$ cat config.mk
export PLATFORM = asap7
export DESIGN_NAME = mux_rr_scheduler
export DESIGN_NICKNAME = d
export VERILOG_FILES = /design/src/rtl/mux_rr_scheduler.sv
export SDC_FILE = /design/constraint.sdc
export NUM_CORES = 1
export LEC_CHECK = 0
export BUFFER_PORTS_ARGS = -buffer_cell BUFx2_ASAP7_75t_R
export CAP_MARGIN = 10
export CORE_MARGIN = 1.2
export CORE_UTILIZATION = 30
export CORNER = TC
export CTS_CLUSTER_DIAMETER = 15
export DETAILED_ROUTE_END_ITERATION = 8
export PLACE_DENSITY = 0.67
export SLEW_MARGIN = 20
export SYNTH_ARGS = -nofsm -noshare
export SYNTH_HDL_FRONTEND = slang
export SYNTH_SLANG_ARGS = --single-unit
$ cat constraint.sdc
# times in ps, capacitances in fF
create_clock -name clk -period 210 [get_ports clk]
set_input_delay 21 -clock clk [delete_from_list [all_inputs] [get_ports clk]]
set_output_delay 21 -clock clk [all_outputs]
set_load 1 [all_outputs]
$ cat src/rtl/mux_rr_scheduler.sv
// mux_rr_scheduler
//   Four-channel ingress buffer plus scheduler that drives an external
//   registered 4:1 multiplexer. Each channel holds one word behind a
//   valid/ready handshake. Granted words are presented one at a time through
//   the multiplexer with a downstream valid/ready handshake.
//
// Ports
//   clk, rst_n              clock, asynchronous active-low reset
//   req_valid[3:0]          per-channel word offered
//   req_ready[3:0]          per-channel buffer empty (combinational)
//   req_data0..3 [DW-1:0]   channel words
//   hold0..3     [DW-1:0]   holding registers -> multiplexer input1..input4
//   sel[1:0]                registered channel select -> multiplexer sel
//   out_valid               multiplexer out carries the granted word
//   out_ready               downstream accepts the presented word
//
// Build option
//   MUX_RR_FIXED_PRIO_EN    fixed priority (ch0 highest) instead of round-robin
module mux_rr_scheduler #(
  parameter int unsigned DW = 4
) (
  input  logic          clk,
  input  logic          rst_n,
  input  logic [3:0]    req_valid,
  output logic [3:0]    req_ready,
  input  logic [DW-1:0] req_data0,
  input  logic [DW-1:0] req_data1,
  input  logic [DW-1:0] req_data2,
  input  logic [DW-1:0] req_data3,
  output logic [DW-1:0] hold0,
  output logic [DW-1:0] hold1,
  output logic [DW-1:0] hold2,
  output logic [DW-1:0] hold3,
  output logic [1:0]    sel,
  output logic          out_valid,
  input  logic          out_ready
);

  typedef enum logic [1:0] {
    IDLE    = 2'd0,
    SETTLE  = 2'd1,
    PRESENT = 2'd2
  } state_e;

  state_e        state_q, state_d;
  logic [3:0]    full_q, full_d;
  logic [DW-1:0] hold_q [4];
  logic [DW-1:0] hold_d [4];
  logic [DW-1:0] req_data [4];
  logic [1:0]    sel_q, sel_d;
  logic          out_valid_q, out_valid_d;
  logic [1:0]    grant;
`ifndef MUX_RR_FIXED_PRIO_EN
  logic [1:0]    ptr_q, ptr_d;
  logic [1:0]    idx;
`endif

  assign req_data[0] = req_data0;
  assign req_data[1] = req_data1;
  assign req_data[2] = req_data2;
  assign req_data[3] = req_data3;

  assign req_ready = ~full_q;
  assign hold0     = hold_q[0];
  assign hold1     = hold_q[1];
  assign hold2     = hold_q[2];
  assign hold3     = hold_q[3];
  assign sel       = sel_q;
  assign out_valid = out_valid_q;

  // Arbitration: scan from lowest to highest priority, last hit wins.
  always_comb begin
    grant = '0;
`ifdef MUX_RR_FIXED_PRIO_EN
    for (int unsigned i = 4; i > 0; i--) begin
      if (full_q[2'(i - 1)]) grant = 2'(i - 1);
    end
`else
    idx = '0;
    // k = 1 (ptr+1) is the highest priority, k = 4 (ptr itself) the lowest.
    for (int unsigned k = 4; k > 0; k--) begin
      idx = ptr_q + 2'(k);
      if (full_q[idx]) grant = idx;
    end
`endif
  end

  // State register and all flops.
  always_ff @(posedge clk or negedge rst_n) begin
    if (!rst_n) begin
      state_q     <= IDLE;
      full_q      <= '0;
      sel_q       <= '0;
      out_valid_q <= 1'b0;
      for (int unsigned i = 0; i < 4; i++) hold_q[i] <= '0;
`ifndef MUX_RR_FIXED_PRIO_EN
      ptr_q       <= 2'd3;
`endif
    end else begin
      state_q     <= state_d;
      full_q      <= full_d;
      sel_q       <= sel_d;
      out_valid_q <= out_valid_d;
      for (int unsigned i = 0; i < 4; i++) hold_q[i] <= hold_d[i];
`ifndef MUX_RR_FIXED_PRIO_EN
      ptr_q       <= ptr_d;
`endif
    end
  end

  // Next-state logic.
  always_comb begin
    state_d = state_q;
    sel_d   = sel_q;
`ifndef MUX_RR_FIXED_PRIO_EN
    ptr_d   = ptr_q;
`endif
    case (state_q)
      IDLE: begin
        if (|full_q) begin
          state_d = SETTLE;
          sel_d   = grant;
`ifndef MUX_RR_FIXED_PRIO_EN
          ptr_d   = grant;
`endif
        end
      end
      SETTLE:  state_d = PRESENT;
      PRESENT: if (out_ready) state_d = IDLE;
      default: state_d = IDLE;
    endcase
  end

  // Buffer and output logic. The granted channel is full throughout SETTLE and
  // PRESENT, so an accept and a handshake release can never hit the same bit.
  always_comb begin
    full_d = full_q;
    for (int unsigned i = 0; i < 4; i++) begin
      hold_d[i] = hold_q[i];
      if (req_valid[i] && !full_q[i]) begin
        full_d[i] = 1'b1;
        hold_d[i] = req_data[i];
      end
    end
    if (state_q == PRESENT && out_ready) full_d[sel_q] = 1'b0;
    // out_valid is exactly "next state is PRESENT": set leaving SETTLE,
    // cleared on the handshake that returns to IDLE.
    out_valid_d = (state_d == PRESENT);
  end

endmodule

$ cat asap7_excerpts/config.mk
# Some lines of asap7/config.mk
# The design's config.mk overrides what is set with ?=.
export DONT_USE_CELLS          = *x1p*_ASAP7* *xp*_ASAP7*
export DONT_USE_CELLS          += SDF* ICG*
export MIN_ROUTING_LAYER       ?= M2
export MIN_CLK_ROUTING_LAYER   ?= M4
export MAX_ROUTING_LAYER       ?= M7
$ cat asap7_excerpts/tech.lef
# Some lines of asap7/lef/asap7_tech_1x_201209.lef
LAYER M2
  TYPE ROUTING ;
  DIRECTION HORIZONTAL ;
  WIDTH 0.018 ;
  PITCH 0.045 0.036 ;
END M2
LAYER M3
  TYPE ROUTING ;
  DIRECTION VERTICAL ;
  PITCH 0.036 ;
  WIDTH 0.018 ;
END M3
LAYER M4
  TYPE ROUTING ;
  DIRECTION HORIZONTAL ;
  PITCH 0.048 ;
  WIDTH 0.024 ;
END M4
LAYER M5
  TYPE ROUTING ;
  DIRECTION VERTICAL ;
  PITCH 0.048 ;
  WIDTH 0.024 ;
END M5
LAYER M6
  TYPE ROUTING ;
  DIRECTION HORIZONTAL ;
  PITCH 0.064 ;
  WIDTH 0.032 ;
END M6
LAYER M7
  TYPE ROUTING ;
  DIRECTION VERTICAL ;
  PITCH 0.064 ;
  WIDTH 0.032 ;
  TYPE ROUTING ;
  DIRECTION VERTICAL ;
END M7
# Some lines of asap7/lef/asap7sc7p5t_28_R_1x_220121a.lef
SITE asap7sc7p5t
  CLASS CORE ;
  SIZE 0.054 BY 0.270 ;
END asap7sc7p5t
$ cat asap7_excerpts/setRC.tcl
# Some lines of asap7/setRC.tcl
# Resistance in kohm and capacitance in fF, per um of wire. Final timing uses extracted values instead.
set_layer_rc -layer M2 -resistance 4.62311E-02 -capacitance 1.84542E-01
set_layer_rc -layer M3 -resistance 3.63251E-02 -capacitance 1.53955E-01
set_layer_rc -layer M4 -resistance 2.03083E-02 -capacitance 1.89434E-01
set_layer_rc -layer M5 -resistance 1.93005E-02 -capacitance 1.71593E-01
set_layer_rc -layer M6 -resistance 1.18619E-02 -capacitance 1.76146E-01
set_layer_rc -layer M7 -resistance 1.25311E-02 -capacitance 1.47030E-01
set_wire_rc -signal -resistance 3.23151E-02 -capacitance 1.73323E-01
set_wire_rc -clock -resistance 5.13971E-02 -capacitance 1.44549E-01
$ cat asap7_excerpts/cells.lib
/* Parts of the Liberty data used for synthesis and timing (excerpt, values as in the source).
   Cells: for some kinds of gate, the type with the most instances after synthesis (run 1). Some
   cells of the worst setup path after synthesis (run 1) are included. Some of that path's arcs have
   their delay table, with only the index points near the path's slews and loads. Of an arc's
   conditions, only those that set its delay on the path are kept. All files have the units and
   conditions of the first. Other cells, attributes and tables are omitted. */
/* asap7/lib/NLDM/asap7sc7p5t_AO_RVT_TT_nldm_211120.lib.gz */
library (asap7sc7p5t_AO_RVT_TT_nldm_211120) {
  delay_model : table_lookup;
  capacitive_load_unit (1,ff);
  leakage_power_unit : "1pW";
  time_unit : "1ps";
  voltage_unit : "1V";
  input_threshold_pct_fall : 50;
  input_threshold_pct_rise : 50;
  nom_temperature : 25;
  nom_voltage : 0.7;
  output_threshold_pct_fall : 50;
  output_threshold_pct_rise : 50;
  slew_lower_threshold_pct_fall : 10;
  slew_lower_threshold_pct_rise : 10;
  slew_upper_threshold_pct_fall : 90;
  slew_upper_threshold_pct_rise : 90;
  operating_conditions (PVT_0P7V_25C) {
    process : 1;
    temperature : 25;
    voltage : 0.7;
  }
  lu_table_template (delay_template_7x7_x1) {
    variable_1 : input_net_transition;
    variable_2 : total_output_net_capacitance;
  }
  cell (AO21x1_ASAP7_75t_R) {
    area : 0.08748;
    leakage_power () {
      value : 121.333;
    }
    pin (Y) {
      direction : output;
      function : "(A1 * A2) + (B)";
      max_capacitance : 46.08;
    }
    pin (A1) {
      direction : input;
      capacitance : 0.556025;
    }
    pin (A2) {
      direction : input;
      capacitance : 0.57002;
    }
    pin (B) {
      direction : input;
      capacitance : 0.570737;
    }
  }
  cell (AO22x2_ASAP7_75t_R) {
    area : 0.1458;
    pin (Y) {
      direction : output;
      function : "(A1 * A2) + (B1 * B2)";
      max_capacitance : 92.16;
      timing () {
        related_pin : "B2";
        timing_sense : positive_unate;
        timing_type : combinational;
        when : "(!A1 * A2 * B1)";
        cell_fall (delay_template_7x7_x1) {
          index_1 ("10, 20, 40");
          index_2 ("1.44, 2.88, 5.76");
          values ( \
            "26.7334, 30.2603, 36.0663", \
            "29.7953, 33.2919, 39.0842", \
            "35.9513, 39.4657, 45.2522" \
          );
        }
      }
    }
    pin (A1) {
      direction : input;
      capacitance : 0.510194;
    }
    pin (A2) {
      direction : input;
      capacitance : 0.558678;
    }
    pin (B1) {
      direction : input;
      capacitance : 0.546109;
    }
    pin (B2) {
      direction : input;
      capacitance : 0.584891;
    }
  }
}
/* asap7/lib/NLDM/asap7sc7p5t_INVBUF_RVT_TT_nldm_220122.lib.gz */
library (asap7sc7p5t_INVBUF_RVT_TT_nldm_211120) {
  lu_table_template (delay_template_7x7_x1) {
    variable_1 : input_net_transition;
    variable_2 : total_output_net_capacitance;
  }
  cell (BUFx6f_ASAP7_75t_R) {
    area : 0.1458;
    pin (Y) {
      direction : output;
      function : "A";
      max_capacitance : 184.32;
      timing () {
        related_pin : "A";
        timing_sense : positive_unate;
        timing_type : combinational;
        cell_rise (delay_template_7x7_x1) {
          index_1 ("20, 40");
          index_2 ("2.88, 5.76, 11.52");
          values ( \
            "19.7255, 22.1322, 26.3731", \
            "24.7103, 27.1907, 31.4782" \
          );
        }
        cell_fall (delay_template_7x7_x1) {
          index_1 ("10, 20");
          index_2 ("2.88, 5.76, 11.52");
          values ( \
            "17.6858, 19.9362, 23.7036", \
            "21.2604, 23.4789, 27.2467" \
          );
        }
      }
    }
    pin (A) {
      direction : input;
      capacitance : 1.20287;
    }
  }
  cell (INVx1_ASAP7_75t_R) {
    area : 0.04374;
    leakage_power () {
      value : 51.1588;
    }
    pin (Y) {
      direction : output;
      function : "!A";
      max_capacitance : 46.08;
    }
    pin (A) {
      direction : input;
      capacitance : 0.619928;
    }
  }
}
/* asap7/lib/NLDM/asap7sc7p5t_OA_RVT_TT_nldm_211120.lib.gz */
library (asap7sc7p5t_OA_RVT_TT_nldm_211120) {
  lu_table_template (delay_template_7x7_x1) {
    variable_1 : input_net_transition;
    variable_2 : total_output_net_capacitance;
  }
  cell (OA211x2_ASAP7_75t_R) {
    area : 0.11664;
    pin (Y) {
      direction : output;
      function : "(A1 * B * C) + (A2 * B * C)";
      max_capacitance : 92.16;
      timing () {
        related_pin : "C";
        timing_sense : positive_unate;
        timing_type : combinational;
        when : "(A1 * A2 * B)";
        cell_fall (delay_template_7x7_x1) {
          index_1 ("5, 10, 20");
          index_2 ("1.44, 2.88, 5.76");
          values ( \
            "37.0058, 41.0607, 47.5157", \
            "38.6479, 42.7264, 49.1665", \
            "42.104, 46.1781, 52.5883" \
          );
        }
      }
    }
    pin (A1) {
      direction : input;
      capacitance : 0.488092;
    }
    pin (A2) {
      direction : input;
      capacitance : 0.516908;
    }
    pin (B) {
      direction : input;
      capacitance : 0.393812;
    }
    pin (C) {
      direction : input;
      capacitance : 0.404454;
    }
  }
}
/* asap7/lib/NLDM/asap7sc7p5t_SEQ_RVT_TT_nldm_220123.lib */
library (asap7sc7p5t_SEQ_RVT_TT_nldm_220123) {
  lu_table_template (delay_template_7x7) {
    variable_1 : input_net_transition;
    variable_2 : total_output_net_capacitance;
  }
  cell (DFFASRHQNx1_ASAP7_75t_R) {
    area : 0.37908;
    leakage_power () {
      value : 288.555;
    }
    pin (QN) {
      direction : output;
      function : "IQN";
      max_capacitance : 46.08;
      timing () {
        related_pin : "CLK";
        timing_sense : non_unate;
        timing_type : rising_edge;
        cell_rise (delay_template_7x7) {
          index_1 ("5, 10, 20");
          index_2 ("1.44, 2.88");
          values ( \
            "56.4726, 65.0016", \
            "58.1956, 66.7304", \
            "61.5683, 70.0939" \
          );
        }
      }
    }
    pin (CLK) {
      direction : input;
      capacitance : 0.462899;
    }
    pin (D) {
      direction : input;
      capacitance : 0.561679;
    }
    pin (RESETN) {
      direction : input;
      capacitance : 0.73979;
    }
    pin (SETN) {
      direction : input;
      capacitance : 1.07945;
    }
    ff (IQN,IQNN) {
      clear : "!SETN";
      clocked_on : "CLK";
      next_state : "!D";
      preset : "!RESETN";
    }
  }
}
/* asap7/lib/NLDM/asap7sc7p5t_SIMPLE_RVT_TT_nldm_211120.lib.gz */
library (asap7sc7p5t_SIMPLE_RVT_TT_nldm_211120) {
  lu_table_template (delay_template_7x7_x1) {
    variable_1 : input_net_transition;
    variable_2 : total_output_net_capacitance;
  }
  cell (AND3x1_ASAP7_75t_R) {
    area : 0.08748;
    leakage_power () {
      value : 100.76;
    }
    pin (Y) {
      direction : output;
      function : "(A * B * C)";
      max_capacitance : 46.08;
    }
    pin (A) {
      direction : input;
      capacitance : 0.589755;
    }
    pin (B) {
      direction : input;
      capacitance : 0.553015;
    }
    pin (C) {
      direction : input;
      capacitance : 0.55229;
    }
  }
  cell (NAND2x2_ASAP7_75t_R) {
    area : 0.1458;
    pin (Y) {
      direction : output;
      function : "(!A) + (!B)";
      max_capacitance : 92.16;
      timing () {
        related_pin : "A";
        timing_sense : negative_unate;
        timing_type : combinational;
        cell_fall (delay_template_7x7_x1) {
          index_1 ("5, 10, 20, 40");
          index_2 ("1.44, 2.88, 5.76");
          values ( \
            "7.44226, 9.55739, 13.724", \
            "8.75903, 10.8969, 15.0795", \
            "10.524, 13.0343, 17.5274", \
            "13.0704, 16.1821, 21.4643" \
          );
        }
      }
    }
    pin (A) {
      direction : input;
      capacitance : 1.92205;
    }
    pin (B) {
      direction : input;
      capacitance : 2.03952;
    }
  }
}
; ---- After elaboration in Yosys (flattened, before gate mapping)
; Cells that the tools add are included.
[op_classes]
n_addsub = 3
n_lt_le_gt_ge = 6
eq_ne = 3
muxes = 22
bitwise_logic = 3
reduce_logical = 13
[ops]
columns = operator, count
row1 = 2-bit by 3-bit less-than comparator with 1-bit output (second input constant), 5
row2 = 2-bit two-way mux, 6
row3 = 1-bit two-way mux, 9
row4 = 1-bit binary-select mux with 2-bit select, 4
row5 = 4-bit NOT, 2
row6 = 1-bit logical AND, 6
row7 = 2-bit case mux with 3 select lines, 1
row8 = 2-bit adder (second input constant), 2
row9 = 4-bit AND, 1
row10 = 2-bit equality test (second input constant), 2
row11 = 1-bit logical NOT, 4
row12 = 4-bit two-way mux, 1
row13 = 4-bit OR reduction, 1
row14 = 2-bit by 1-bit adder with 2-bit output (second input constant), 1
row15 = 1-bit demux with 2-bit select, 1
row16 = 2-bit by 1-bit equality test with 1-bit output (second input constant), 1
row17 = 2-bit by 1-bit greater-or-equal comparator with 1-bit output (second input constant), 1
row18 = 2-bit logical NOT, 1
row19 = 2-bit AND reduction, 1
[word_totals]
register_bits = 27
out_inout_bits = 23
elab_cells = 59

; ---- Logic depth before layout (Yosys ltp)
; Gate-level depths: netlist (run 1).
[logic_depth]
depth_word = 7
ltp_mapped = 6
mapped_depth_nobuf = 4

; ---- Worst setup path before layout (run 1)
; OpenSTA, ideal clock, no wires.
[synth_path]
path_type = reg-to-reg
startpoint = register full_q[2]
endpoint = register ptr_q[0]
setup_ps = 8.4
t_arrival_ps = 209.4
required_time_ps = 201.6
slack_ps = -7.9
path_stages_with_launch = 7
path_buffers = 2
synth_period_minus_slack_ps = 217.9
cell_sequence = DFFASRHQNx1 > BUFx6f > NAND2x2 > OA211x2 > BUFx6f > OA211x2 > AO22x2
[synth_via]
elab_chain_len = 6
[synth_lines]
columns = element, line
row1 = from (decl), 46  ; logic [3:0] full_q, full_d;
row2 = from (signal assigned), 101  ; full_q <= full_d;
row3 = 1-bit binary-select mux with 2-bit select, 83  ; if (full_q[idx]) grant = idx;
row4 = 1-bit two-way mux (not written as such), 83
row5 = 2-bit two-way mux (4 in a row), 83
row6 = to (signal assigned), 106  ; ptr_q <= ptr_d;
row7 = to (decl), 54  ; logic [1:0] ptr_q, ptr_d;
; Several ways; a longest one is shown, not always the timed one. The select of a mux whose other input is x is not followed.
; A chain may end at the register's enable or synchronous reset.

; ---- Worst setup path in the final report (run 1)
[layout_path]
startpoint = register full_q[2]
endpoint = register sel_q[0] (netlist: sel[0])
[layout_via]
elab_chain_len = 6
[layout_lines]
columns = element, line
row1 = 1-bit binary-select mux with 2-bit select, 83
row2 = 1-bit two-way mux (not written as such), 83
row3 = 2-bit two-way mux (4 in a row), 83
row4 = to (signal assigned), 102  ; sel_q <= sel_d;
row5 = to (decl), 50  ; logic [1:0] sel_q, sel_d;
; Several ways; a longest one is shown, not always the timed one. The select of a mux whose other input is x is not followed.

; ---- The excerpt's cells in the synthesized netlist (run 1)
[synth_cells_by_type]
columns = cell, count, total_area_um2
row1 = INVx1, 28, 1.225
row2 = DFFASRHQNx1, 26, 9.856
row3 = AO21x1, 17, 1.487
row4 = AND3x1, 15, 1.312
row5 = BUFx6f, 5, 0.729
row6 = OA211x2, 4, 0.467
row7 = AO22x2, 2, 0.292
row8 = NAND2x2, 1, 0.146
row9 = other types (12), 25, 2.595
row10 = all cells, 123, 18.108

; ---- Cell delays on the worst setup path before layout (run 1)
; OpenSTA, ideal clock, no wires.
[synth_path_start]
path_type = reg-to-reg
launch_clock_arrival_ps = 0.0
[synth_path_arcs]
columns = cell, pins, edge_in_out, input_slew_ps, fanout, output_load_fF, arc_delay_ps
row1 = DFFASRHQNx1, CLK -> QN, rise -> rise, 0.0, 2, 2.20, 59.3
row2 = BUFx6f, A -> Y, rise -> rise, 33.2, 9, 7.91, 27.1
row3 = NAND2x2, A -> Y, rise -> fall, 16.5, 2, 1.08, 9.3
row4 = OA211x2, A1 -> Y, fall -> fall, 9.1, 1, 1.20, 32.0
row5 = BUFx6f, A -> Y, fall -> fall, 14.8, 4, 2.11, 18.8
row6 = OA211x2, C -> Y, fall -> fall, 7.2, 2, 1.17, 37.0
row7 = AO22x2, B2 -> Y, fall -> fall, 14.7, 1, 0.56, 26.0
[synth_path_end]
t_arrival_ps = 209.4
required_time_ps = 201.6
slack_ps = -7.9

==> impl_summary.txt, run 1 <==
----------------------------------------------------
[Detailed routing]
  DRC violation count after routing ... 0
  Total routed wirelength ... 413 um
  Ratio of routed vias to standard cells ... 5.24
  Wire per inst ... 1.42 um
  M2 Wirelength ... 155 um
  WL M4 ... 33 um
  Number of nets with antenna violations after detailed routing ... 0
  Routed vias ... 1,519
  1st-pass router iterations ... 2
  Drt first-iter violations ... 24
  M3 wire len ... 198 um

[Timing]
  Maximum clock frequency ... 4770 MHz
  Final hold violations ... 0
  RSZ-0062 raised after global routing ... yes
  Transition time at the pin with the least slew margin ... 80.8 ps
  Relative slew margins ... 74.7%
  Period minus WS final ... 210 ps
  Final setup viols ... 0
  Clock skew ... 6.04 ps
  Tcrit/Tclk final ... 99.8%
  Max-slew violations ... 0
  Final-layout setup total negative slack ... 0 ps

[Die]
  DIE HEIGHT ... 10.2 um
  Number of I/O pins ... 46
  Die area ... 103 um2
  Initial cell density of the core ... 31.0%
  Number of core rows ... 28
  Die X ... 10.2 um
  Core outline area ... 58.4 um2

[Synthesis]
  Count of mapped cells out of synthesis ... 123
  Count of yosys warnings during synthesis ... 1
  Area leader, netlist ... DFFASRHQNx1_ASAP7_75t_R
  Avg Inst Size Synth ... 0.147 um2
  Sequential cell area fraction in the yosys report ... 54.4%
  Distinct cell type count of the synthesized netlist ... 20
  Largest cells by area after synthesis ... DFFASRHQNx1_ASAP7_75t_R (54%), AO21x1_ASAP7_75t_R (8.2%), AND3x1_ASAP7_75t_R (7.2%)
  Cell area after synthesis ... 18.1 um2
  #FFs+latches synth ... 26
  Portion of synthesized cell area occupied by the leading cell type ... 54.4%

[Outcome]
  Result of the run ... finished clean

[Clock network]
  Root cell of the clock tree ... BUFx2_ASAP7_75t_R
  Clock input transition at the sequential cells of the worst setup and hold paths ... 47 ps
  CTS Buf Count ... 3
  CTS tree ... built
  CTS H-tree depth ... 1
  Worst-skew pair later-pin latency ... 52 ps
  CTS sink cnt ... 26
  Longest Clk Path Bufs ... 2

[Critical path]
  Crit path launch type ... flop
  RR Startpoint ... full_q[2]
  CP required ... 249 ps
  Master of the slowest instance on the critical path ... DFFASRHQNx1_ASAP7_75t_R
  Crit path max-delay family ... flip-flops
  Combined buffer and inverter count along the critical path ... 0
  Worst setup path class ... flop to flop
  Sort of element at the end of the critical path ... flop
  Worst-case reg-to-reg path depth ... 4
  Data arrival time at the worst-slack endpoint ... 248 ps
  Ordered cell list for the critical path ... OR2x6, OA211x2, OAI21x1, AO22x2
  Reg-to-reg endpoint ... sel[0]
  Register-to-register setup slack ... 0.4 ps
  Delay of the slowest cell on the worst path ... 86 ps
  CP Max Fanout ... 4

[Global route]
  Global Route Usage Sum ... 5.01%
  Vias in the first global route ... 1,465
  Maximum number of pins on one net before global-route repair ... 18
  GRT overflow ... 0
  Wire length of the first global-routing pass ... 654 um

[Power]
  Total power consumption of the routed design ... 0.675 mW
  VDD IR max ... 4230 uV
  Leak ... 20.3 nW
  Pwr per Cell Area ... 24,700 nW/um2

[Final layout]
  Final Instance Area ... 27.4 um2
  Utilization after layout ... 46.9%
  Syn-to-layout area delta ... 51.1%
  Proportion of layout cells with a drive suffix above 1 ... 45.7%
  Count of antenna diodes in the layout ... 0
  NumNets Final ... 258

[Placement]
  Detailed Place HPWL ... 302 um
  Instance area after placement ... 24.2 um2
  Final estimated routing congestion in global placement ... 0.498
  Number of buffers inserted by port buffering ... 45

[Hold path]
  Kind of path behind the tightest hold check ... primary input to async pin

[Job]
  Max-cap violation count ... 0

----------------------------------------------------
## power by group
group          internal, mW  switching, mW  leakage, nW  total [mW]
combinational         0.191          0.149         15.4       0.340
sequential            0.234         0.0385         4.58       0.273
clock                0.0170         0.0455        0.281      0.0624
## final cells by class
cell class,instances,area [um2]
multi-input combinational,63,6.43
fill,321,31.0
clock inverter,1,0.0729
inverter,28,1.22
timing repair buffer,87,6.79
tap,56,1.63
clock buffer,3,0.219
sequential,26,9.86
tie,26,1.14
## per-stage QoR
stage          hold slack [ps]  worst slack, ps  cells
4_1_cts                   1.73            -1.80    288
3_5_place_dp              38.3             3.11    253
5_1_grt                  0.716            -4.42    290
3_3_place_gp              37.8             6.13    253
2_1_floorplan            -5.67            -6.40    148
6_report                  2.37            0.429    290
## worst register-to-register path: stages, from the launching register on
cell and delay, ps:
DFFASRHQNx1_ASAP7_75t_R 86, OR2x6_ASAP7_75t_R 37, OA211x2_ASAP7_75t_R 36, OAI21x1_ASAP7_75t_R 15, AO22x2_ASAP7_75t_R 24
## cells by family after synthesis
| logic type | after synthesis | synth area share, % |
|---|---|---|
| compound gates | 32 | 18.5 |
| other cells | 1 | 0.242 |
| simple gates | 31 | 16.0 |
| buf+inv | 33 | 10.8 |
| flops | 26 | 54.4 |
## how the worst max path moves through the flow
stage,start,to,cells after the start
2_1_floorplan,full_q[2],ptr_q[0],6
3_3_place_gp,full_q[2],ptr_q[0],4
3_5_place_dp,full_q[2],sel[0],4
4_1_cts,full_q[2],sel[0],4
5_1_grt,full_q[2],sel[0],4
6_report,full_q[2],sel[0],4
## Yosys cell counts
library cell             number
INVx1_ASAP7_75t_R            28
DFFASRHQNx1_ASAP7_75t_R      26
AO21x1_ASAP7_75t_R           17
AND3x1_ASAP7_75t_R           15
NAND2x1_ASAP7_75t_R           7
BUFx6f_ASAP7_75t_R            5
OA211x2_ASAP7_75t_R           4
OA21x2_ASAP7_75t_R            4
AOI22x1_ASAP7_75t_R           3
AO22x2_ASAP7_75t_R            2
OR3x1_ASAP7_75t_R             2
OR5x1_ASAP7_75t_R             2
AND4x1_ASAP7_75t_R            1
AND4x2_ASAP7_75t_R            1
AO221x1_ASAP7_75t_R           1
NAND2x2_ASAP7_75t_R           1
OAI21x1_ASAP7_75t_R           1
OR2x2_ASAP7_75t_R             1
OR2x4_ASAP7_75t_R             1
TIEHIx1_ASAP7_75t_R           1
## sequential cells by signal, summed over array words and instances (netlist names)
name / cells
full_q: 4
hold0: 4
hold1: 4
hold2: 4
hold3: 4
ptr_q: 2
sel: 2
out_valid: 1
state_q: 1
## metal layers
metal | global-route usage (%) | share of wire (%) | vias up
M7 | 0 | 0 | -
M6 | 0 | 0 | 0
M5 | 2.21 | 6.3 | 0
M4 | 1.48 | 8.0 | 31
M3 | 10.4 | 48 | 84
M2 | 10.3 | 38 | 804
M1 | - | - | 600
## cell usage in the layout (no fill, tap or decap)
cell type,synthesis,final
AND3x1_ASAP7_75t_R,15,15
AND4x2_ASAP7_75t_R,1,1
TIEHIx1_ASAP7_75t_R,1,26
BUFx3_ASAP7_75t_R,0,16
OA21x2_ASAP7_75t_R,4,4
AO21x1_ASAP7_75t_R,17,17
NAND2x2_ASAP7_75t_R,1,3
AO22x2_ASAP7_75t_R,2,2
AOI22x1_ASAP7_75t_R,3,3
OA211x2_ASAP7_75t_R,4,4
OR2x2_ASAP7_75t_R,1,1
NAND2x1_ASAP7_75t_R,7,5
OR3x1_ASAP7_75t_R,2,2
BUFx6f_ASAP7_75t_R,5,3
AO221x1_ASAP7_75t_R,1,1
DFFASRHQNx1_ASAP7_75t_R,26,26
OR5x1_ASAP7_75t_R,2,2
INVx1_ASAP7_75t_R,28,28
INVx3_ASAP7_75t_R,0,1
OAI21x1_ASAP7_75t_R,1,1
AND4x1_ASAP7_75t_R,1,1
BUFx2_ASAP7_75t_R,0,71
OR2x6_ASAP7_75t_R,0,1
## what timing repair did
| item | in CTS | in global routing |
|---|---|---|
| endpoints found under the hold margin | 39 | 0 |
| pin swaps | 1 | 3 |
| hold buffers | 26 | 0 |
| endpoints found under the setup margin | 6 | 9 |
| cloned | 0 | 0 |
| setup buffers | 5 | 2 |
| resized for setup | 3 | 6 |
Note: power is estimated with default switching activity, not from simulation.
==> run 2: changes to the inputs <==
--- a/config.mk
+++ b/config.mk
@@ -12,6 +12,7 @@
 export CORNER = TC
 export CTS_CLUSTER_DIAMETER = 15
 export DETAILED_ROUTE_END_ITERATION = 8
+export MAX_ROUTING_LAYER = M5
 export PLACE_DENSITY = 0.67
 export SLEW_MARGIN = 20
 export SYNTH_ARGS = -nofsm -noshare
==> run 2 against run 1 <==
  * The flow now finishes with violations (setup timing)
  * Worst hold slack gained 0.44 ps
  * Via count shrank 1.2%
  * Critical path depth did not move
  * Count of clock-buffer cells in the layout unchanged
  * Global-route usage grew 1.4 points
  * First-iteration DRC count down 21%
  * Critical endpoint is now sel[1]
  * Largest power group unchanged
==> impl_summary.txt, run 2 (same netlist as run 1, synthesis figures left out) <==
----------------------------------------------------
[Final layout]
  Most frequent cells in the layout ... BUFx2_ASAP7_75t_R (72), INVx1_ASAP7_75t_R (28), DFFASRHQNx1_ASAP7_75t_R (26), TIEHIx1_ASAP7_75t_R (26), AO21x1_ASAP7_75t_R (17) (was BUFx2_ASAP7_75t_R (71), INVx1_ASAP7_75t_R (28), DFFASRHQNx1_ASAP7_75t_R (26), TIEHIx1_ASAP7_75t_R (26), AO21x1_ASAP7_75t_R (17))
  Multi-input gate area in the final layout ... 6.37 um2 (was 6.43 um2)
  Proportion of layout cells with a drive suffix above 1 ... 45.1% (was 45.7%)
  NumNets Final ... 257 (was 258)
  Number of fill cells ... 319 (was 321)
  Final Instance Area ... 27.2 um2 (was 27.4 um2)
  Syn-to-layout area delta ... 50.2% (was 51.1%)
  Most common cell after layout, fill and taps aside ... BUFx2_ASAP7_75t_R (unchanged)
  Sequential cell area ... 9.86 um2 (unchanged)
  Count of antenna diodes in the layout ... 0 (unchanged)
  Utilization after layout ... 46.6% (was 46.9%)

[Timing]
  Relative slew margins ... 75.6% (was 74.7%)
  Tcrit/Tclk final ... 100% (was 99.8%)
  RSZ-0062 raised after global routing ... yes (unchanged)
  Max-slew violations ... 0 (unchanged)
  Final-layout setup total negative slack ... -0.292 ps (was 0 ps)
  Final setup viols ... 1 (was 0)
  Transition time at the pin with the least slew margin ... 78.1 ps (was 80.8 ps)
  Period minus WS final ... 210 ps (about the same)
  Final hold violations ... 0 (unchanged)
  Maximum clock frequency ... 4760 MHz (was 4770 MHz)
  Clock skew ... 5.47 ps (was 6.04 ps)
  Fin worst setup slack ... -0.292 ps (was 0.429 ps)

[Global route]
  Wire length of the first global-routing pass ... 645 um (was 654 um)
  Vias in the first global route ... 1,459 (was 1,465)
  GRT overflow ... 0 (unchanged)
  Maximum number of pins on one net before global-route repair ... 18 (unchanged)
  Global Route Usage Sum ... 6.40% (was 5.01%)

[Detailed routing]
  Number of nets with antenna violations after detailed routing ... 0 (unchanged)
  M3 wire len ... 191 um (was 198 um)
  Drt first-iter violations ... 19 (was 24)
  1st-pass router iterations ... 2 (unchanged)
  WL M4 ... 38 um (was 33 um)
  Total routed wirelength ... 403 um (was 413 um)
  Routed vias ... 1,501 (was 1,519)
  M2 Wirelength ... 145 um (was 155 um)
  Wire per inst ... 1.39 um (was 1.42 um)
  Ratio of routed vias to standard cells ... 5.19 (was 5.24)
  DRC violation count after routing ... 0 (unchanged)

[Clock network]
  Root cell of the clock tree ... BUFx2_ASAP7_75t_R (unchanged)
  Longest Clk Path Bufs ... 2 (unchanged)
  Worst-skew pair later-pin latency ... 52 ps (about the same)
  CTS Buf Count ... 3 (unchanged)
  CTS tree ... built (unchanged)
  Clock input transition at the sequential cells of the worst setup and hold paths ... 45 ps (was 47 ps)
  CTS sink cnt ... 26 (unchanged)
  CTS H-tree depth ... 1 (unchanged)

[Die]
  Initial cell density of the core ... 31.0% (unchanged)
  Die area ... 103 um2 (unchanged)
  Die X ... 10.2 um (unchanged)
  Number of core rows ... 28 (unchanged)
  Core outline area ... 58.4 um2 (unchanged)
  Number of I/O pins ... 46 (unchanged)
  DIE HEIGHT ... 10.2 um (unchanged)

[Placement]
  Final estimated routing congestion in global placement ... 0.538 (was 0.498)
  Worst slack, placed ... 2.78 ps (was 3.11 ps)
  Number of buffers inserted by port buffering ... 45 (unchanged)
  Instance area after placement ... 24.2 um2 (unchanged)
  Detailed Place HPWL ... 299 um (was 302 um)

[Outcome]
  Result of the run ... finished, violations left (was finished clean)
  Violated checks ... setup timing

[Critical path]
  Register-to-register setup slack ... -0.3 ps (was 0.4 ps)
  Data arrival time at the worst-slack endpoint ... 247 ps (was 248 ps)
  Worst setup path class ... flop to flop (unchanged)
  CP required ... 247 ps (was 249 ps)
  RR Startpoint ... full_q[2] (unchanged)
  Critical path launch point ... full_q[2] (unchanged)
  Worst-case reg-to-reg path depth ... 4 (unchanged)
  Last element of the critical path ... sel[1] (was sel[0])
  Reg-to-reg endpoint ... sel[1] (was sel[0])
  Sort of element at the end of the critical path ... flop (unchanged)
  Crit path launch type ... flop (unchanged)
  CP Max Fanout ... 4 (unchanged)

[Power]
  Leak ... 19.9 nW (was 20.3 nW)
  VDD IR max ... 5680 uV (was 4230 uV)
  Pwr per Cell Area ... 24,600 nW/um2 (was 24,700 nW/um2)

[Hold path]
  Kind of path behind the tightest hold check ... primary input to flop (was primary input to async pin)

[Job]
  Max-cap violation count ... 0 (unchanged)

----------------------------------------------------
-- run 2: cell types whose count changed in the layout (fill, tap and decap cells not counted), sizes merged --
cell / before / now
BUF: 90 / 89
-- run 2: stage by stage --
step / total power, mW / hold WS, ps / instances
after detailed placement: 0.585 / 37.6 / 253
after CTS: 0.665 / 1.23 / 287
after floorplan: 0.494 / -5.67 / 148
after global routing: 0.701 / 0.679 / 289
after global placement: 0.582 / 37.9 / 253
final: 0.669 / 2.81 / 289
-- run 2: worst min-delay path by stage --
stage	depth (start not counted)	to	slack, ps	startpoint
floorplan	0	ptr_q[0]	-6	rst_n
global placement	1	hold0[1]	38	rst_n
detailed placement	1	hold0[1]	38	rst_n
CTS	4	ptr_q[0]	1	rst_n
global route	4	full_q[0]	0.7	req_valid[0]
finish	4	full_q[0]	3	req_valid[0]
-- run 2: area by class of cell --
class / instances / area share [%]
clock buffers: 3 / 0.804
flip-flops and latches: 26 / 36.2
well taps: 56 / 6.00
inverters: 28 / 4.50
repair buffers: 86 / 24.6
clock inverters: 1 / 0.268
tie cells: 26 / 4.18
multi-input cells: 63 / 23.4
-- run 2: metal layers --
metal	share of wire [%]	vias up	global-route usage [%]
M1	-	598	-
M7	0	-	-
M6	0	0	-
M2	36	788	10.0
M5	6.7	0	2.54
M3	47	85	9.54
M4	9.4	30	2.00
-- run 2: power by group --
part / switching (mW) / internal [mW] / leakage [nW]
combinational: 0.147 / 0.189 / 15.0
clock: 0.0449 / 0.0169 / 0.281
sequential: 0.0381 / 0.234 / 4.58
-- run 2: critical path: stages (launching register included) --
cell	delay [ps]
DFFASRHQNx1_ASAP7_75t_R	86
NAND2x2_ASAP7_75t_R	23
OA211x2_ASAP7_75t_R	33
AND4x2_ASAP7_75t_R	35
AO21x1_ASAP7_75t_R	18
-- run 2: timing repair --
item | 4_1_cts | 5_1_grt
gates resized for setup | 3 | 5
endpoints found under the setup margin | 6 | 8
hold buffers | 26 | 1
hold endpoints to repair | 39 | 1
setup buffers | 4 | 1
pin swaps | 1 | 3
==> run 3: changes to the inputs <==
--- a/config.mk
+++ b/config.mk
@@ -5,6 +5,7 @@
 export SDC_FILE = /design/constraint.sdc
 export NUM_CORES = 1
 export LEC_CHECK = 0
+export ABC_AREA = 1
 export BUFFER_PORTS_ARGS = -buffer_cell BUFx2_ASAP7_75t_R
 export CAP_MARGIN = 10
 export CORE_MARGIN = 1.2
@@ -13,7 +14,7 @@
 export CTS_CLUSTER_DIAMETER = 15
 export DETAILED_ROUTE_END_ITERATION = 8
 export MAX_ROUTING_LAYER = M5
-export PLACE_DENSITY = 0.67
+export PLACE_DENSITY = 0.66
 export SLEW_MARGIN = 20
 export SYNTH_ARGS = -nofsm -noshare
 export SYNTH_HDL_FRONTEND = slang
==> run 3 against run 2 <==
  * Clock skew increased by 0.36 ps
  * Worst hold slack worse by 0.20 ps
  * Setup slack worse by 33 ps
  * The run still ends with setup timing unresolved
  * Sequential share of layout area down 5.8 points
==> impl_summary.txt, run 3 <==
----------------------------------------------------
[Timing]
  Max-slew violations ... 0 (unchanged)
  Period minus WS final ... 244 ps (was 210 ps)
  Clock skew ... 5.83 ps (was 5.47 ps)
  Maximum clock frequency ... 4100 MHz (was 4760 MHz)
  Fin Hold WS ... 2.61 ps (was 2.81 ps)
  Tcrit/Tclk final ... 116% (was 100%)
  Fin worst setup slack ... -33.7 ps (was -0.292 ps)
  Final-layout setup total negative slack ... -125 ps (was -0.292 ps)
  Final setup viols ... 4 (was 1)
  Relative slew margins ... 67.5% (was 75.6%)
  Final hold violations ... 0 (unchanged)
  RSZ-0062 raised after global routing ... yes (unchanged)
  Transition time at the pin with the least slew margin ... 104 ps (was 78.1 ps)

[Final layout]
  Most common cell after layout, fill and taps aside ... BUFx2_ASAP7_75t_R (unchanged)
  Syn-to-layout area delta ... 56.9% (was 50.2%)
  Count of antenna diodes in the layout ... 0 (unchanged)
  Utilization after layout ... 48.8% (was 46.6%)
  Number of fill cells ... 343 (was 319)
  Proportion of layout cells with a drive suffix above 1 ... 45.9% (was 45.1%)
  NumNets Final ... 314 (was 257)
  Most frequent cells in the layout ... BUFx2_ASAP7_75t_R (90), INVx1_ASAP7_75t_R (30), NOR2x1_ASAP7_75t_R (26), DFFASRHQNx1_ASAP7_75t_R (26), TIEHIx1_ASAP7_75t_R (26) (was BUFx2_ASAP7_75t_R (72), INVx1_ASAP7_75t_R (28), DFFASRHQNx1_ASAP7_75t_R (26), TIEHIx1_ASAP7_75t_R (26), AO21x1_ASAP7_75t_R (17))

[Power]
  Leak ... 22.6 nW (was 19.9 nW)
  Pwr per Cell Area ... 32,400 nW/um2 (was 24,600 nW/um2)
  Total power consumption of the routed design ... 1.05 mW (was 0.669 mW)
  VDD IR max ... 6630 uV (was 5680 uV)

[Clock network]
  Root cell of the clock tree ... BUFx2_ASAP7_75t_R (unchanged)
  Longest Clk Path Bufs ... 2 (unchanged)
  CTS sink cnt ... 26 (unchanged)
  CTS tree ... built (unchanged)
  Clock input transition at the sequential cells of the worst setup and hold paths ... 43 ps (was 45 ps)
  CTS Buf Count ... 3 (unchanged)
  CTS H-tree depth ... 1 (unchanged)
  Worst-skew pair later-pin latency ... 52 ps (about the same)

[Placement]
  Detailed Place HPWL ... 326 um (was 299 um)
  Worst slack, placed ... -33.1 ps (was 2.78 ps)
  Number of buffers inserted by port buffering ... 45 (unchanged)
  Final estimated routing congestion in global placement ... 0.534 (was 0.538)

[Synthesis]
  Cell area after synthesis ... 20.7 um2 (was 18.1 um2)
  Count of mapped cells out of synthesis ... 150 (was 123)
  Most common cell in the netlist ... INVx1_ASAP7_75t_R (unchanged)
  Area leader, netlist ... DFFASRHQNx1_ASAP7_75t_R (unchanged)
  Largest cells by area after synthesis ... DFFASRHQNx1_ASAP7_75t_R (48%), NOR2x1_ASAP7_75t_R (11%), AO21x1_ASAP7_75t_R (7.2%) (was DFFASRHQNx1_ASAP7_75t_R (54%), AO21x1_ASAP7_75t_R (8.2%), AND3x1_ASAP7_75t_R (7.2%))
  Sequential cell area fraction in the yosys report ... 47.7% (was 54.4%)
  Async SR Flop Fraction ... 100% (unchanged)
  #FFs+latches synth ... 26 (unchanged)
  Distinct cell type count of the synthesized netlist ... 24 (was 20)
  Portion of synthesized cell area occupied by the leading cell type ... 47.7% (was 54.4%)
  Synth Flop Type ... DFFASRHQNx1_ASAP7_75t_R (unchanged)
  Avg Inst Size Synth ... 0.138 um2 (was 0.147 um2)
  Count of yosys warnings during synthesis ... 1 (unchanged)
  List of most frequent post-synthesis cells ... INVx1_ASAP7_75t_R (30), DFFASRHQNx1_ASAP7_75t_R (26), NOR2x1_ASAP7_75t_R (26) (was INVx1_ASAP7_75t_R (28), DFFASRHQNx1_ASAP7_75t_R (26), AO21x1_ASAP7_75t_R (17))

[Outcome]
  Result of the run ... finished, violations left (unchanged)
  Violated checks ... setup timing (unchanged)

[Critical path]
  Reg-to-reg endpoint ... sel[1] (unchanged)
  CP required ... 243 ps (was 247 ps)
  Crit path launch type ... flop (unchanged)
  Register-to-register setup slack ... -34 ps (was -0.3 ps)
  CP Max Fanout ... 8 (was 4)
  RR Startpoint ... ptr_q[0] (was full_q[2])
  Worst setup path class ... flop to flop (unchanged)
  Sort of element at the end of the critical path ... flop (unchanged)
  Worst-case reg-to-reg path depth ... 7 (was 4)
  Data arrival time at the worst-slack endpoint ... 277 ps (was 247 ps)

[Global route]
  GRT overflow ... 0 (unchanged)
  Maximum number of pins on one net before global-route repair ... 25 (was 18)
  Wire length of the first global-routing pass ... 741 um (was 645 um)
  Vias in the first global route ... 1,742 (was 1,459)
  Global Route Usage Sum ... 6.47% (was 6.40%)

[Hold path]
  Worst min-delay path endpoint ... full_q[0] (unchanged)
  Kind of path behind the tightest hold check ... primary input to flop (unchanged)
  Worst min-delay path startpoint ... req_valid[0] (unchanged)
  Hold Crit Depth ... 4 (unchanged)

[Detailed routing]
  1st-pass router iterations ... 2 (unchanged)
  Total routed wirelength ... 441 um (was 403 um)
  DRC violation count after routing ... 0 (unchanged)
  Ratio of routed vias to standard cells ... 4.87 (was 5.19)
  Routed vias ... 1,705 (was 1,501)
  Wire per inst ... 1.26 um (was 1.39 um)
  Drt first-iter violations ... 27 (was 19)
  Number of nets with antenna violations after detailed routing ... 0 (unchanged)

[Die]
  Initial cell density of the core ... 31.1% (was 31.0%)
  Number of I/O pins ... 46 (unchanged)
  Number of core rows ... 30 (was 28)
  Die X ... 10.7 um (was 10.2 um)
  DIE HEIGHT ... 10.7 um (was 10.2 um)
  Core outline area ... 66.5 um2 (was 58.4 um2)
  Die area ... 114 um2 (was 103 um2)

[Job]
  Max-cap violation count ... 0 (unchanged)

----------------------------------------------------
[run 3: changes by cell type in the layout (fill, tap and decap cells not counted), moves of 6 or more]
cell,change
NOR2x1_ASAP7_75t_R,+26
BUFx2_ASAP7_75t_R,+18
AND3x1_ASAP7_75t_R,-14
BUFx3_ASAP7_75t_R,+7
OAI21x1_ASAP7_75t_R,+7
AOI21x1_ASAP7_75t_R,+6
[run 3: cell type report]
cell class	count	area, um2	area share [%]
clock buffer	3	0.219	0.675
tap	60	1.75	5.40
clock inverter	1	0.0729	0.225
tie	26	1.14	3.51
timing repair buffer	112	8.76	27.0
multi-input combinational	90	9.16	28.3
sequential	26	9.86	30.4
inverter	32	1.46	4.50
[run 3: power by group]
part           switching, mW  internal, mW
Clock                 0.0450        0.0170
Combinational          0.338         0.344
Sequential            0.0551         0.250
Total                  0.438         0.611
[run 3: cells by family (layout without fill, tap and decap cells)]
logic type | count (synthesis) | in the layout | synth area share, %
xor+xnor | 1 | 1 | 0.776
flops | 26 | 26 | 47.7
simple gates | 49 | 49 | 22.2
buf+inv | 33 | 148 | 8.33
compound gates | 40 | 40 | 20.8
other cells | 1 | 26 | 0.212
[run 3: timing repair]
item	4_1_cts	5_1_grt
setup buffers	5	2
setup endpoints to repair	7	6
endpoints found under the hold margin	46	0
gates resized for setup	0	3
pin swaps	1	2
hold buffers	43	0
[run 3: through the flow]
step | instances | cell area (um2)
3_5_place_dp | 296 | 28.2
2_1_floorplan | 175 | 21.8
4_1_cts | 348 | 32.1
6_report | 350 | 32.4
3_3_place_gp | 296 | 28.2
5_1_grt | 350 | 32.4
[run 3: worst max-delay path by stage]
stage | slack [ps] | from | end
after global routing | -42 | ptr_q[0] | sel[1]
final | -34 | ptr_q[0] | sel[1]
after global placement | -27 | ptr_q[0] | ptr_q[1]
after floorplan | -30 | ptr_q[0] | ptr_q[1]
after CTS | -35 | ptr_q[0] | sel[1]
after detailed placement | -33 | ptr_q[0] | ptr_q[0]
[run 3: metal layers]
metal  vias to the layer above  wire (um)  GRT usage [%]
M1                         719          -              -
M2                         892        193           11.4
M3                          73        198           9.84
M4                          21         32           1.58
M5                           0         16           1.34
M6                           0          0              -
M7                           -          0              -
[run 3: critical path: stages, from the launching register on]
cell and delay, ps:
DFFASRHQNx1_ASAP7_75t_R 69, BUFx6f_ASAP7_75t_R 27, XOR2x2_ASAP7_75t_R 45, INVx4_ASAP7_75t_R 13, OR2x6_ASAP7_75t_R 30, NAND2x2_ASAP7_75t_R 11, AOI21x1_ASAP7_75t_R 14, OAI22x1_ASAP7_75t_R 14
